File: src/rtl/fetch_sequencer.sv
// Fetch-side PC controller: issues imem reads, holds one fetched word for decode,
// and applies branch/trap redirects, squashing any fetch already in flight.
module fetch_sequencer #(
    parameter int unsigned     XLEN         = 32,
    parameter logic [XLEN-1:0] RESET_VECTOR = 32'h0000_0000,
    parameter logic [XLEN-1:0] TRAP_VECTOR  = 32'h0000_0100
) (
    input  logic            clk,
    input  logic            reset,
    input  logic [XLEN-1:0] pc,
    output logic [XLEN-1:0] PCNext,
    output logic            imem_req,
    output logic [XLEN-1:0] imem_addr,
    input  logic            imem_ready,
    input  logic [XLEN-1:0] imem_rdata,
    output logic            instr_valid,
    input  logic            instr_ready,
    output logic [XLEN-1:0] instr,
    output logic [XLEN-1:0] instr_pc,
    input  logic            redirect_valid,
    input  logic [XLEN-1:0] redirect_pc,
    input  logic            trap_valid
);

    typedef enum logic [1:0] {
        S_BOOT,
        S_FETCH,
        S_WAIT,
        S_KILL
    } state_t;

    state_t          state;
    state_t          state_next;
    logic [XLEN-1:0] addr_q;
    logic            redir;
    logic [XLEN-1:0] redir_pc;
    logic            can_issue;
    logic            fill;
    logic [XLEN-1:0] pc_inc;

    assign redir     = (trap_valid || redirect_valid) && (state != S_BOOT);
    assign redir_pc  = trap_valid ? TRAP_VECTOR : {redirect_pc[XLEN-1:2], 2'b00};
    assign can_issue = !instr_valid || instr_ready;
    assign pc_inc    = pc + XLEN'(4);

    // Request and PCNext are combinational: they react to imem_ready/instr_ready
    // in the same cycle so a zero-wait memory sustains one fetch per cycle.
    always_comb begin
        PCNext     = pc;
        imem_req   = 1'b0;
        imem_addr  = pc;
        fill       = 1'b0;
        state_next = state;
        case (state)
            S_BOOT: begin
                PCNext     = RESET_VECTOR;
                state_next = S_FETCH;
            end
            S_FETCH: begin
                if (redir) begin
                    PCNext = redir_pc;
                end else if (can_issue) begin
                    imem_req = 1'b1;
                    if (imem_ready) begin
                        fill   = 1'b1;
                        PCNext = pc_inc;
                    end else begin
                        state_next = S_WAIT;
                    end
                end
            end
            S_WAIT: begin
                imem_req  = 1'b1;
                imem_addr = addr_q;
                if (redir) begin
                    PCNext     = redir_pc;
                    state_next = imem_ready ? S_FETCH : S_KILL;
                end else if (imem_ready) begin
                    fill       = 1'b1;
                    PCNext     = pc_inc;
                    state_next = S_FETCH;
                end
            end
            S_KILL: begin
                // Stale request must complete before a new one; its data is dropped.
                imem_req  = 1'b1;
                imem_addr = addr_q;
                if (redir) begin
                    PCNext = redir_pc;
                end
                if (imem_ready) begin
                    state_next = S_FETCH;
                end
            end
            default: begin
                state_next = S_BOOT;
            end
        endcase
    end

    always_ff @(posedge clk) begin
        if (reset) begin
            state       <= S_BOOT;
            addr_q      <= '0;
            instr_valid <= 1'b0;
            instr       <= '0;
            instr_pc    <= '0;
        end else begin
            state <= state_next;
            if (state == S_FETCH && imem_req && !imem_ready) begin
                addr_q <= pc;
            end
            if (redir) begin
                instr_valid <= 1'b0;
            end else if (fill) begin
                instr_valid <= 1'b1;
                instr       <= imem_rdata;
                instr_pc    <= imem_addr;
            end else if (instr_ready) begin
                instr_valid <= 1'b0;
            end
        end
    end

endmodule

File: config.mk
export PLATFORM = ihp-sg13g2
export DESIGN_NAME = fetch_sequencer
export DESIGN_NICKNAME = d
export VERILOG_FILES = /design/src/rtl/fetch_sequencer.sv
export SDC_FILE = /design/constraint.sdc
export NUM_CORES = 1
export LEC_CHECK = 0
export ABC_AREA = 1
export BUFFER_PORTS_ARGS = -buffer_cell sg13g2_buf_4
export CAP_MARGIN = 20
export CORE_UTILIZATION = 57
export CTS_CLUSTER_SIZE = 4
export DETAILED_ROUTE_END_ITERATION = 16
export MAX_ROUTING_LAYER = Metal4
export PLACE_DENSITY = 0.95
export SETUP_SLACK_MARGIN = 0.5
export SLEW_MARGIN = 30
export SYNTH_ARGS = -nofsm -noshare
export SYNTH_HDL_FRONTEND = slang
export SYNTH_SLANG_ARGS = --single-unit
File: constraint.sdc
create_clock -name clk -period 2.6 [get_ports clk]
set_input_delay 0.52 -clock clk [delete_from_list [all_inputs] [get_ports clk]]
set_output_delay 0.52 -clock clk [all_outputs]
set_load 0.1 [all_outputs]
After elaboration in Yosys (flattened, before gate mapping)
Cells that the tools add are included.
{ "word_totals": {"input_bits": 102, "wordCells": 52, "output_inout_bits": 130, "ff_bits": 99} }
{ "classes": {"reduce_logical": 14, "bitwise_logic": 1, "muxes": 25, "n_eq_ne": 6, "add_sub_neg": 1} }
{ "ops": {"columns": ["cell", "count"], "rows": [
  ["two-way mux 32 bit", 7],
  ["one-hot mux 32 bit (4 select lines)", 1],
  ["adder 32 x 3 -> 32 bit (second input constant)", 1],
  ["two-way mux 2 bit", 6],
  ["two-way mux 1 bit", 8],
  ["one-hot mux 2 bit (4 select lines)", 1],
  ["!= test 2 bit (second input constant)", 3],
  ["== test 2 bit (second input constant)", 2],
  ["one-hot mux 1 bit (2 select lines)", 2],
  ["nonzero test 2 bit", 2],
  ["OR reduction 2 bit", 2],
  ["logical AND 1 bit", 3],
  ["AND reduction 3 bit", 1],
  ["== test 2 x 1 -> 1 bit (second input constant)", 1],
  ["logical NOT 1 bit", 2],
  ["logical NOT 2 bit", 1],
  ["logical OR 1 bit", 2],
  ["AND reduction 2 bit", 1],
  ["NOT 1 bit", 1]
]} }

Logic depth before layout (Yosys ltp)
Gate-level depths: netlist of the first run.
{ "logic_depth": {"depth_word": 7, "depth_mapped": 13, "mapped_depth_nobuf": 13} }

Least setup slack after synthesis of the first run
Ideal clock, no wire load.
{ "synth_timing": {"path_type": "reg-to-output", "start": "register instr_valid", "end": "output PCNext[5]", "arrival_ns": 2.080, "stages_incl_launch_ff": 9, "path_slack_ns": 0.000, "n_path_buf": 0, "path_cell_list": "dfrbpq_1 nor2b_2 inv_2 a21oi_1 nor3_1 nand2_1 o21ai_1 a21oi_1 nor3_1"} }
{ "synth_via": {"elab_chain_len": 5} }
{ "synth_lines": {"columns": ["item", "line", "text"], "rows": [
  ["start: declaration", "16", "output logic instr_valid,"],
  ["start signal: assignment", "105", "instr_valid <= 1'b0;"],
  ["start signal: assignment", "114", "instr_valid <= 1'b0;"],
  ["start signal: assignment", "116", "instr_valid <= 1'b1;"],
  ["logical NOT 1 bit", "43", "assign can_issue = !instr_valid || instr_ready;"],
  ["logical OR 1 bit", "43", null],
  ["two-way mux 32 bit", "62", "end else if (can_issue) begin"],
  ["two-way mux 32 bit", "60", "if (redir) begin"],
  ["one-hot mux 32 bit (4 select lines)", "54", "case (state)"],
  ["end: declaration", "11", "output logic [XLEN-1:0] PCNext,"]
]} }
Every way passes these cells.

Worst setup path in the final report of the first run
{ "layout_timing": {"start": "input pc[5]", "end": "output PCNext[15]"} }
{ "layout_via": {"elab_chain_len": 5, "elab_cells_between_ends": 6, "classes_between": "add/sub: 1; mux: 5"} }
{ "layout_lines": {"columns": ["item", "line", "text"], "rows": [
  ["start: declaration", "10", "input logic [XLEN-1:0] pc,"],
  ["adder 32 x 3 -> 32 bit (*)", "44", "assign pc_inc = pc + XLEN'(4);"],
  ["two-way mux 32 bit (*)", "64, 78", null],
  ["two-way mux 32 bit", "62", null],
  ["two-way mux 32 bit", "60", null],
  ["one-hot mux 32 bit (4 select lines) (*)", "54", null]
]} }
Every way passes the cells marked *; elsewhere a longest branch is shown, timed or not.

==> impl_metrics.py, run 1 <==
metrics = {
    "floorplanning": {
        "initial_utilization": 0.586,
        "core_area_um2": 19900,
        "dieArea_um2": 31800,
        "rows": 37,
        "die_y_um": 178,
        "ios": 232,
        "tap_cells": 0,
        "dieWidth_um": 178,
    },
    "detailed_routing": {
        "drt_iter0_markers": 1370,
        "finalWirelength_um": 46600,
        "drc": 0,
        "drt.antenna.violating_nets": 0,
        "wire_per_inst_um": 34.2,
        "via_count": 9476,
        "vias_per_cell": 6.95,
        "drt_first_pass_iters": 5,
    },
    "run_status": {
        "outcome": "finished, violations left",
        "violations": "max-fanout violations",
    },
    "sta": {
        "tightest_slew_ns": 0.366,
        "rsz0062_at_grt": "true",
        "hold_violations": 0,
        "fmax_ghz": 0.402,
        "min_period_ns": 2.49,
        "tns_ns": 0,
        "drv_fanout": 1,
        "clock_skew_ns": 0.0116,
        "relSlewSlack": 0.854,
        "finalSetupViolations": 0,
        "final_max_slew_viol_count": 0,
        "period_share": 0.957,
    },
    "layout": {
        "fin_cells": 1364,
        "fin_util": 0.903,
        "diodes": 0,
        "final_cell_area_um2": 18000,
        "area_growth_syn_to_layout_pct": 54.0,
        "fill_cells": 462,
        "drive_gt1_frac": 0.293,
        "nets": 1455,
    },
    "placed_design": {
        "io_buffers": 229,
        "placed_area_um2": 16000,
        "dp_hpwl_um": 27000,
        "routabilityCongestion": 0.759,
        "placed_cells": 1280,
    },
    "critical_path": {
        "cp.arrival_ns": 1.97,
        "crit_slowest_cell": "nor2_2",
        "reg2regPathDepth": 10,
        "max_stage_delay_ns": 0.15,
        "critical_path_class": "input pin to primary output",
        "crit_family": "simple AND/OR/NAND/NOR gates",
        "worst-endpoint-required_ns": 2.08,
        "worst-path-buf-inv": 5,
        "path_cells": "buf_16 -> nand2_2 -> nor2_2 -> nand2_2 -> nor2_2 -> buf_1 -> buf_2 -> inv_2 -> o21ai_1 -> nand2_2 -> o21ai_1 -> a22oi_1 -> o21ai_1 -> buf_8",
        "start_kind": "input pin",
        "worstSetupPathDepth": 14,
        "path_max_fanout": 4,
        "end_kind": "primary output",
    },
    "clock_tree": {
        "clock_sinks": 99,
        "h-tree-depth": 4,
        "clock_latency_ns": 0.31,
        "ctsHoldBuffers": 0,
        "cts_root_buffer": "buf_8",
        "clk_pin_slew_worst_paths_ns": 0.03,
        "tritoncts": "built",
        "clockBufferDepth": 2,
        "cts_buffers": 17,
    },
    "yosys": {
        "ys_types": 29,
        "avgSynthCellArea_um2": 12.7,
        "synth_top_cell_by_area": "dfrbpq_1",
        "ys_seq_elements": 99,
        "synth_most_common_cell": "nand2_1",
        "ys_seq_area_frac": 0.415,
        "ys_warn_count": 1,
        "yosys-top-cells-count": "nand2_1 (204), o21ai_1 (166), a21oi_1 (136)",
        "postSynthCellCount": 923,
        "ys.flop_type": "dfrbpq_1",
        "synth_area_leaders": "dfrbpq_1 (41%), o21ai_1 (13%), nand2_1 (13%), a21oi_1 (11%), inv_1 (5.7%)",
        "synth_top_area_frac": 0.415,
        "netlist_area_um2": 11700,
    },
    "min_path": {
        "whs_path_depth": 2,
        "hold_class": "flip-flop to flip-flop",
    },
    "power_and_ir_drop": {
        "p_leak_uw": 0.342,
        "p_per_area_nw_per_um2": 271,
        "power.total_uw": 4880,
        "peakVddDrop_mv": 8.40,
    },
    "global_routing": {
        "antenna_found_initial": 0,
        "grt_max_degree": 17,
        "grt_usage": 0.226,
        "grt_pass1_vias": 8036,
        "gr-total-overflow": 0,
        "grt_pass1_wl_um": 58300,
    },
    "flow_run": {
        "maxCapViolCount": 0,
    },
}
-- through the flow --
stage	setup slack [ns]	hold WS, ns
4_1_cts	0.312	0.291
3_5_place_dp	0.174	0.281
2_1_floorplan	0.101	0.310
3_3_place_gp	0.211	0.278
6_report	0.111	0.295
5_1_grt	0.0649	0.313
-- final timing paths --
path                                                from                  endpoint  slack (ns)
worst max-delay path                               pc[5]                PCNext[15]        0.11
worst min-delay path            instr_pc[2]$_SDFFE_PP0P_  instr_pc[2]$_SDFFE_PP0P_        0.30
worst max register to register     state[0]$_SDFFE_PP0P_   addr_q[31]$_SDFFE_PP0P_        0.59
worst min register to register  instr_pc[2]$_SDFFE_PP0P_  instr_pc[2]$_SDFFE_PP0P_        0.30
-- tightest hold or removal path, delay by kind of cell, from the launching register on --
family / cells / cell delay, ns
buffers and inverters: 1 / 0.03
AOI/OAI and AO/OA: 1 / 0.05
DFF: 1 / 0.18
-- cell type report --
type	count	area, um2	share of cell area
Clock buffer	17	749	0.0416
Clock inverter	13	70.8	0.00393
Inverter	126	713	0.0396
Multi-Input combinational cell	639	5990	0.333
Sequential cell	99	4850	0.270
Tie cell	99	719	0.0399
Timing Repair Buffer	371	4900	0.272
-- cells by family (layout without fill, tap and decap cells) --
logic type             Yosys count  after routing  synth area share
flip-flops                      99             99             0.415
buffers and inverters          184            527             0.109
other                            1             99          0.000621
XOR/XNOR                        12             12            0.0149
AND/OR/NAND/NOR                304            304             0.206
AO/OA/AOI/OAI                  323            323             0.255
-- registers in the layout, indices dropped and copies added, names as in the netlist --
register,count
addr_q,32
state,2
instr_pc,32
instr,32
instr_valid,1
-- power by group --
group	switching, uW	internal [uW]
combinational	862	382
sequential	34.1	2160
clock	507	938
total	1400	3480
-- layer usage --
layer	up-vias	track usage	wire length, um	part of all wire
Metal1	3893	-	-	-
Metal2	4329	0.440	20800	0.45
Metal4	0	0.0270	8690	0.19
Metal3	1254	0.215	17200	0.37
Metal5	-	-	0	0
-- placed cells by master, fill, tap and decap left out, drive strengths merged --
cell type  count
a21oi        136
nand4          5
o21ai        166
nand2b         3
inv          139
a22oi         18
a221oi         2
nand2        207
nor2          35
or3            5
a21o           1
nor2b          8
buf          388
nor3          18
nor4           1
tiehi         99
nand3         21
xnor2         12
dfrbpq        99
nand3b         1
-- what timing repair did --
item,CTS,global route
setup buffers,39,15
pin swaps,28,46
setup endpoints to repair,32,45
gates resized for setup,72,65
Power figures use the tool's default switching activity.
==> run 2, diff against run 1 <==
==> constraint.sdc (replaced) <==
create_clock -name clk -period 2.6 [get_ports clk]
set_input_delay 0.78 -clock clk [delete_from_list [all_inputs] [get_ports clk]]
set_output_delay 0.78 -clock clk [all_outputs]
set_load 0.1 [all_outputs]
==> run 2 against run 1 <==
The flow now stops in clock tree synthesis. Synthesized area is the same. Synthesized cell count is the same.
==> impl_metrics.py, run 2 <==
metrics = {
    "floorplanning": {
        "ios": 232,
        "die_y_um": 178,
        "dieWidth_um": 178,
        "rows": 37,
        "initial_utilization": 0.586,
    },
    "placed_design": {
        "routabilityCongestion": 0.716,
        "placed_cells": 1369,
        "dp_hpwl_um": 30400,
        "io_buffers": 229,
    },
    "clock_tree": {
        "cts_root_buffer": "buf_8",
        "post_cts_resized": 168,
        "h-tree-depth": 4,
        "clockBufferDepth": 2,
        "clock_sinks": 99,
        "ctsHoldBuffers": 0,
        "cts_setup_buffers": 121,
        "cts_buffers": 17,
    },
    "yosys": {
        "ys.flop_type": "dfrbpq_1",
        "netlist_area_um2": 11700,
        "ys_types": 29,
        "ys_seq_area_frac": 0.415,
        "synth_top_cell_by_area": "dfrbpq_1",
        "yosys-top-cells-count": "nand2_1 (204), o21ai_1 (166), a21oi_1 (136)",
        "postSynthCellCount": 923,
        "synth_area_leaders": "dfrbpq_1 (41%), o21ai_1 (13%), nand2_1 (13%), a21oi_1 (11%), inv_1 (5.7%)",
        "ys_seq_elements": 99,
        "synth_top_area_frac": 0.415,
        "ys_warn_count": 1,
        "avgSynthCellArea_um2": 12.7,
        "synth_most_common_cell": "nand2_1",
    },
    "run_status": {
        "run.stop_error": "[ERROR DPL-0038] Utilization greater than 100%, impossible to legalize",
        "outcome": "did not finish",
        "failing_step": "clock tree synthesis",
    },
}
[run 2: cell counts after synthesis]
Identical to the previous run, type by type.
[run 2: metrics by stage]
step	worst slack [ns]	cell area, um2
after detailed placement	-0.269	17300
after global placement	-0.216	17300
after floorplan	-0.418	13200
[run 2: cells by family after synthesis]
logic type,Yosys count,share of synthesized area
AO/OA/AOI/OAI,323,0.255
XOR/XNOR,12,0.0149
buffers and inverters,184,0.109
flip-flops,99,0.415
other,1,0.000621
AND/OR/NAND/NOR,304,0.206
==> run 3, diff against run 2 <==
--- a/config.mk
+++ b/config.mk
@@ -8,12 +8,9 @@
 export ABC_AREA = 1
 export BUFFER_PORTS_ARGS = -buffer_cell sg13g2_buf_4
 export CAP_MARGIN = 20
-export CORE_UTILIZATION = 57
-export CTS_CLUSTER_SIZE = 4
+export CORE_UTILIZATION = 40
 export DETAILED_ROUTE_END_ITERATION = 16
-export MAX_ROUTING_LAYER = Metal4
-export PLACE_DENSITY = 0.95
-export SETUP_SLACK_MARGIN = 0.5
+export PLACE_DENSITY_LB_ADDON = 0.15
 export SLEW_MARGIN = 30
 export SYNTH_ARGS = -nofsm -noshare
 export SYNTH_HDL_FRONTEND = slang
==> run 3 against run 2 <==
The flow now finishes, with violations (max-fanout violations, negative setup slack).
==> impl_metrics.py, run 3 (same netlist as run 1, synthesis figures left out) <==
metrics = {
    "critical_path": {
        "start_kind": "input pin",
        "cp-startpoint": "imem_ready",
        "critical_path_class": "input pin to primary output",
        "worstReg2RegStart": "state[1]$_SDFFE_PP0P_",
        "worst-endpoint-required_ns": 1.82,
        "r2r_end": "instr[27]$_SDFFE_PP0P_",
        "crit_family": "buffers and inverters",
        "worstSetupPathDepth": 15,
        "cp-endpoint": "PCNext[15]",
        "crit_slowest_cell": "buf_8",
        "path_cells": "buf_4 -> nand2_2 -> nor2_2 -> nand2_2 -> nor2_2 -> buf_8 -> buf_1 -> buf_8 -> inv_2 -> o21ai_1 -> nand2_1 -> o21ai_1 -> a22oi_1 -> o21ai_1 -> buf_8",
        "max_stage_delay_ns": 0.15,
        "path_max_fanout": 3,
        "end_kind": "primary output",
        "cp.arrival_ns": 2.08,
        "worst-path-buf-inv": 6,
        "r2r_slack_ns": 0.91,
        "reg2regPathDepth": 11,
    },
    "power_and_ir_drop": {
        "p_int_uw": 3480,
        "pwr-share-clk": 0.297,
        "power_frac_comb": 0.244,
        "p_leak_uw": 0.772,
        "peakVddDrop_mv": 10.8,
        "p_per_area_nw_per_um2": 262,
        "pwr-share-seq": 0.460,
        "p_sw_uw": 1270,
        "sw_frac_of_total": 0.268,
    },
    "run_status": {
        "outcome": "finished, violations left",
        "violations": "max-fanout violations, negative setup slack",
    },
    "global_routing": {
        "grt_pass1_vias": 7388,
        "grt_max_degree": 17,
        "grt_usage": 0.103,
        "grt_pass1_wl_um": 49300,
        "gr-total-overflow": 0,
        "antenna_found_initial": 0,
        "metal3_usage": 0.160,
        "gr-usage-metal2": 0.257,
        "metal4_usage": 0.00661,
        "grt-busiest-layer": "Metal2",
    },
    "floorplanning": {
        "dieArea_um2": 42400,
        "rows": 44,
        "dieWidth_um": 206,
        "ios": 232,
        "initial_utilization": 0.412,
        "die_y_um": 206,
        "core_area_um2": 28300,
        "tap_cells": 0,
    },
    "layout": {
        "layout_commonest_cell": "buf_4",
        "top_regs": "addr_q (32), instr (32), instr_pc (32)",
        "diodes": 0,
        "final_cell_area_um2": 18100,
        "area_growth_syn_to_layout_pct": 55.1,
        "final_cell_mix": "buf_4 (205), nand2_1 (170), o21ai_1 (166)",
        "drive_gt1_frac": 0.260,
        "nets": 1499,
    },
    "placed_design": {
        "placed_area_um2": 16800,
        "dp_slack_ns": -0.279,
        "routabilityCongestion": 0.545,
        "io_buffers": 229,
        "dp_hpwl_um": 27700,
    },
    "min_path": {
        "hp-start": "instr_pc[8]$_SDFFE_PP0P_",
        "hold_class": "flip-flop to flip-flop",
    },
    "clock_tree": {
        "cts_buffers": 17,
        "clk_pin_slew_worst_paths_ns": 0.03,
        "clock_sinks": 99,
        "clock_latency_ns": 0.31,
        "cts_root_buffer": "buf_8",
        "h-tree-depth": 4,
        "ctsHoldBuffers": 0,
        "tritoncts": "built",
        "clockBufferDepth": 2,
    },
    "detailed_routing": {
        "finalWirelength_um": 32900,
        "via_count": 7433,
        "wire_per_inst_um": 23.4,
        "drc": 0,
        "wl_metal3_um": 14100,
        "wl_metal2_um": 17500,
        "drt_first_pass_iters": 4,
        "vias_per_cell": 5.28,
        "drt_iter0_markers": 419,
        "metal4_wirelength_um": 1370,
        "drt.antenna.violating_nets": 0,
    },
    "sta": {
        "drv_fanout": 1,
        "fmax_ghz": 0.350,
        "min_period_ns": 2.86,
        "finalSetupViolations": 23,
        "hold_violations": 0,
        "layout_setup_ws_ns": -0.256,
        "tightest_slew_ns": 0.253,
        "rsz0062_at_grt": "true",
        "clock_skew_ns": 0.0218,
        "period_share": 1.10,
        "relSlewSlack": 0.899,
        "final_max_slew_viol_count": 0,
    },
    "flow_run": {
        "maxCapViolCount": 0,
    },
}
[run 3: layer usage]
metal   up-vias  part of all wire
Metal5        -                 0
Metal4        0             0.042
Metal3      180              0.43
Metal2     3283              0.53
Metal1     3970                 -
[run 3: worst reg2reg max path, stage delays in order (launching register included)]
cell,delay [ns]
dfrbpq_1,0.24
inv_1,0.10
a21oi_2,0.10
buf_1,0.11
inv_1,0.05
nand3_1,0.09
nor2_1,0.19
buf_2,0.18
buf_1,0.15
buf_1,0.18
o21ai_1,0.08
a21oi_1,0.08
[run 3: cell type report]
type / instances / area, um2
tie cells: 99 / 719
multi-input cells: 639 / 5820
repair buffers: 415 / 5220
flip-flops and latches: 99 / 4850
inverters: 126 / 700
clock buffers: 17 / 749
fillers: 1544 / 10200
clock inverters: 13 / 70.8
[run 3: worst min-delay path by stage]
stage | end | slack [ns] | cells past startpoint
2_1_floorplan | addr_q[31]$_SDFFE_PP0P_ | 0.31 | 2
3_3_place_gp | instr_pc[29]$_SDFFE_PP0P_ | 0.28 | 2
3_5_place_dp | instr_pc[23]$_SDFFE_PP0P_ | 0.28 | 2
4_1_cts | instr_pc[23]$_SDFFE_PP0P_ | 0.29 | 2
5_1_grt | instr_pc[3]$_SDFFE_PP0P_ | 0.30 | 2
6_report | instr_pc[8]$_SDFFE_PP0P_ | 0.29 | 2
[run 3: timing repair]
action / CTS / global route
endpoints found under the setup margin: 23 / 32
setup buffers: 6 / 3
resized for setup: 52 / 30
pin swaps: 33 / 32
[run 3: power by group through the flow]
stage               sequential, uW  clock (uW)  combinational, uW
floorplan                     2320           0                599
global placement              2200           0               1090
detailed placement            2200           0               1100
CTS                           2180        1440               1150
global route                  2190        1510               1230
finish                        2180        1410               1160
[run 3: stage by stage]
stage	TNS, ns	hold slack [ns]	instances	util	power [uW]
floorplan	-2.74	0.310	1021	-	2920
CTS	-3.85	0.292	1408	0.635	4770
global placement	-4.04	0.280	1374	0.591	3290
global route	-6.08	0.303	1408	0.640	4920
finish	-3.74	0.288	1408	0.640	4750
detailed placement	-4.39	0.282	1374	0.591	3300
==> run 4, diff against run 3 <==
--- a/config.mk
+++ b/config.mk
@@ -6,10 +6,10 @@
 export NUM_CORES = 1
 export LEC_CHECK = 0
 export ABC_AREA = 1
-export BUFFER_PORTS_ARGS = -buffer_cell sg13g2_buf_4
 export CAP_MARGIN = 20
 export CORE_UTILIZATION = 40
 export DETAILED_ROUTE_END_ITERATION = 16
+export DONT_BUFFER_PORTS = 1
 export PLACE_DENSITY_LB_ADDON = 0.15
 export SLEW_MARGIN = 30
 export SYNTH_ARGS = -nofsm -noshare
==> run 4 against run 3 <==
The flow still finishes with violations (max-fanout violations, negative setup slack). Clock power about the same. Sequential share of layout area increased by 4.2 points. Routed wire length decreased by 5.1%. Critical path depth decreased by 5. Final cell count decreased by 13%. Critical path type unchanged.
==> impl_metrics.py, run 4 (same netlist as run 1, synthesis figures left out) <==
metrics = {
    "layout": {
        "layout_commonest_cell": "o21ai_1",
        "top_regs": "addr_q (32), instr (32), instr_pc (32)",
        "fin_util": 0.552,
        "final_cell_area_um2": 15700,
        "drive_gt1_frac": 0.172,
        "fill_cells": 1678,
        "nets": 1313,
        "fin_cells": 1222,
        "diodes": 0,
        "final_cell_mix": "o21ai_1 (166), nand2_1 (158), inv_1 (134)",
        "area_growth_syn_to_layout_pct": 33.9,
    },
    "critical_path": {
        "cp.arrival_ns": 1.99,
        "worstSetupPathDepth": 10,
        "worstReg2RegStart": "state[1]$_SDFFE_PP0P_",
        "path_cells": "nand2_2 -> nor2_2 -> nand2_2 -> nor3_2 -> nand3_1 -> nor2_2 -> nand3_1 -> xnor2_1 -> o21ai_1 -> buf_8",
        "path_max_fanout": 3,
        "end_kind": "primary output",
        "crit_slowest_cell": "nand3_1",
        "crit_family": "simple AND/OR/NAND/NOR gates",
        "critical_path_class": "input pin to primary output",
        "worst-endpoint-required_ns": 1.82,
        "max_stage_delay_ns": 0.17,
        "r2r_slack_ns": 0.74,
        "r2r_end": "addr_q[28]$_SDFFE_PP0P_",
        "worst-path-buf-inv": 1,
        "reg2regPathDepth": 13,
        "start_kind": "input pin",
    },
    "global_routing": {
        "grt_pass1_vias": 6675,
        "grt_usage": 0.0975,
        "grt_pass1_wl_um": 46500,
        "antenna_found_initial": 0,
        "grt_max_degree": 17,
        "gr-total-overflow": 0,
    },
    "power_and_ir_drop": {
        "power.total_uw": 4610,
        "p_per_area_nw_per_um2": 295,
        "pwr-share-clk": 0.304,
        "p_leak_uw": 0.878,
        "power_frac_comb": 0.194,
        "p_sw_uw": 1230,
        "peakVddDrop_mv": 4.38,
        "pwr-share-seq": 0.502,
        "sw_frac_of_total": 0.267,
        "p_int_uw": 3380,
    },
    "run_status": {
        "violations": "max-fanout violations, negative setup slack",
        "outcome": "finished, violations left",
    },
    "clock_tree": {
        "cts_buffers": 17,
        "clockBufferDepth": 2,
        "clk_pin_slew_worst_paths_ns": 0.03,
        "tritoncts": "built",
        "clock_latency_ns": 0.30,
        "clock_sinks": 99,
        "h-tree-depth": 4,
        "cts_root_buffer": "buf_8",
    },
    "sta": {
        "hold_violations": 0,
        "layout_setup_ws_ns": -0.173,
        "min_period_ns": 2.77,
        "final_max_slew_viol_count": 0,
        "hold_slack_ns": 0.331,
        "rsz0062_at_grt": "true",
        "finalSetupViolations": 23,
        "drv_fanout": 1,
        "period_share": 1.07,
        "tightest_slew_ns": 0.466,
        "clock_skew_ns": 0.00866,
        "relSlewSlack": 0.814,
        "fmax_ghz": 0.361,
    },
    "detailed_routing": {
        "vias_per_cell": 5.53,
        "drt.antenna.violating_nets": 0,
        "drt_iter0_markers": 260,
        "via_count": 6752,
        "drc": 0,
        "wire_per_inst_um": 25.6,
        "finalWirelength_um": 31200,
        "drt_first_pass_iters": 5,
    },
    "min_path": {
        "hold_class": "flip-flop to flip-flop",
        "whs_path_depth": 2,
        "hp-start": "addr_q[11]$_SDFFE_PP0P_",
        "worstHoldEndpoint": "addr_q[11]$_SDFFE_PP0P_",
    },
    "placed_design": {
        "placed_area_um2": 14500,
        "dp_hpwl_um": 26600,
        "routabilityCongestion": 0.546,
        "io_buffers": 0,
        "placed_cells": 1176,
    },
    "flow_run": {
        "maxCapViolCount": 0,
    },
    "floorplanning": {
        "die_y_um": 206,
        "dieArea_um2": 42400,
        "core_area_um2": 28300,
        "ios": 232,
        "initial_utilization": 0.412,
        "tap_cells": 0,
        "rows": 44,
        "dieWidth_um": 206,
    },
}
-- run 4: routing by layer --
metal | up-vias | wire length, um | GRT usage | part of all wire
Metal1 | 3600 | - | - | -
Metal2 | 3014 | 16600 | 0.242 | 0.53
Metal3 | 136 | 13600 | 0.155 | 0.44
Metal4 | 2 | 1000 | 0.00241 | 0.032
Metal5 | - | 4 | 0 | 0.00013
-- run 4: final cells by class --
cell class	count	area (um2)	share of cell area
repair buffers	229	2680	0.171
inverters	126	699	0.0446
clock buffers	17	749	0.0479
multi-input cells	639	5890	0.376
flip-flops and latches	99	4850	0.310
clock inverters	13	70.8	0.00452
tie cells	99	719	0.0459
-- run 4: worst max-delay path by stage --
stage	end	slack [ns]	startpoint
after floorplan	PCNext[31]	-0.42	pc[5]
after global placement	PCNext[31]	-0.18	pc[5]
after detailed placement	PCNext[31]	-0.26	pc[5]
after CTS	PCNext[31]	-0.19	pc[5]
after global routing	PCNext[31]	-0.29	pc[5]
final	PCNext[31]	-0.17	pc[5]
-- run 4: repair_timing --
action | in CTS | in global routing
pin swaps | 31 | 30
setup buffers | 11 | 8
setup endpoints to repair | 23 | 24
hold buffers | 0 | 0
endpoints found under the hold margin | 0 | 0
resized for setup | 29 | 30
-- run 4: worst register-to-register path, delay by kind of cell, from the launching register on --
family	cells	stage delay (ns)
AOI/OAI and AO/OA	2	0.16
buffers and inverters	7	0.79
DFF	1	0.22
and+or+nand+nor	4	0.57
-- run 4: through the flow --
stage | setup WS, ns | TNS [ns]
2_1_floorplan | -0.419 | -2.74
3_3_place_gp | -0.183 | -1.89
3_5_place_dp | -0.259 | -2.21
4_1_cts | -0.186 | -2.24
5_1_grt | -0.294 | -4.60
6_report | -0.173 | -2.19
-- run 4: power by group through the flow --
| stage | Clock, uW | Sequential (uW) | Combinational (uW) |
|---|---|---|---|
| final | 1400 | 2320 | 894 |
| after global routing | 1500 | 2320 | 957 |
| after CTS | 1440 | 2320 | 889 |
| after detailed placement | 0 | 2340 | 882 |
| after global placement | 0 | 2340 | 877 |
| after floorplan | 0 | 2320 | 599 |
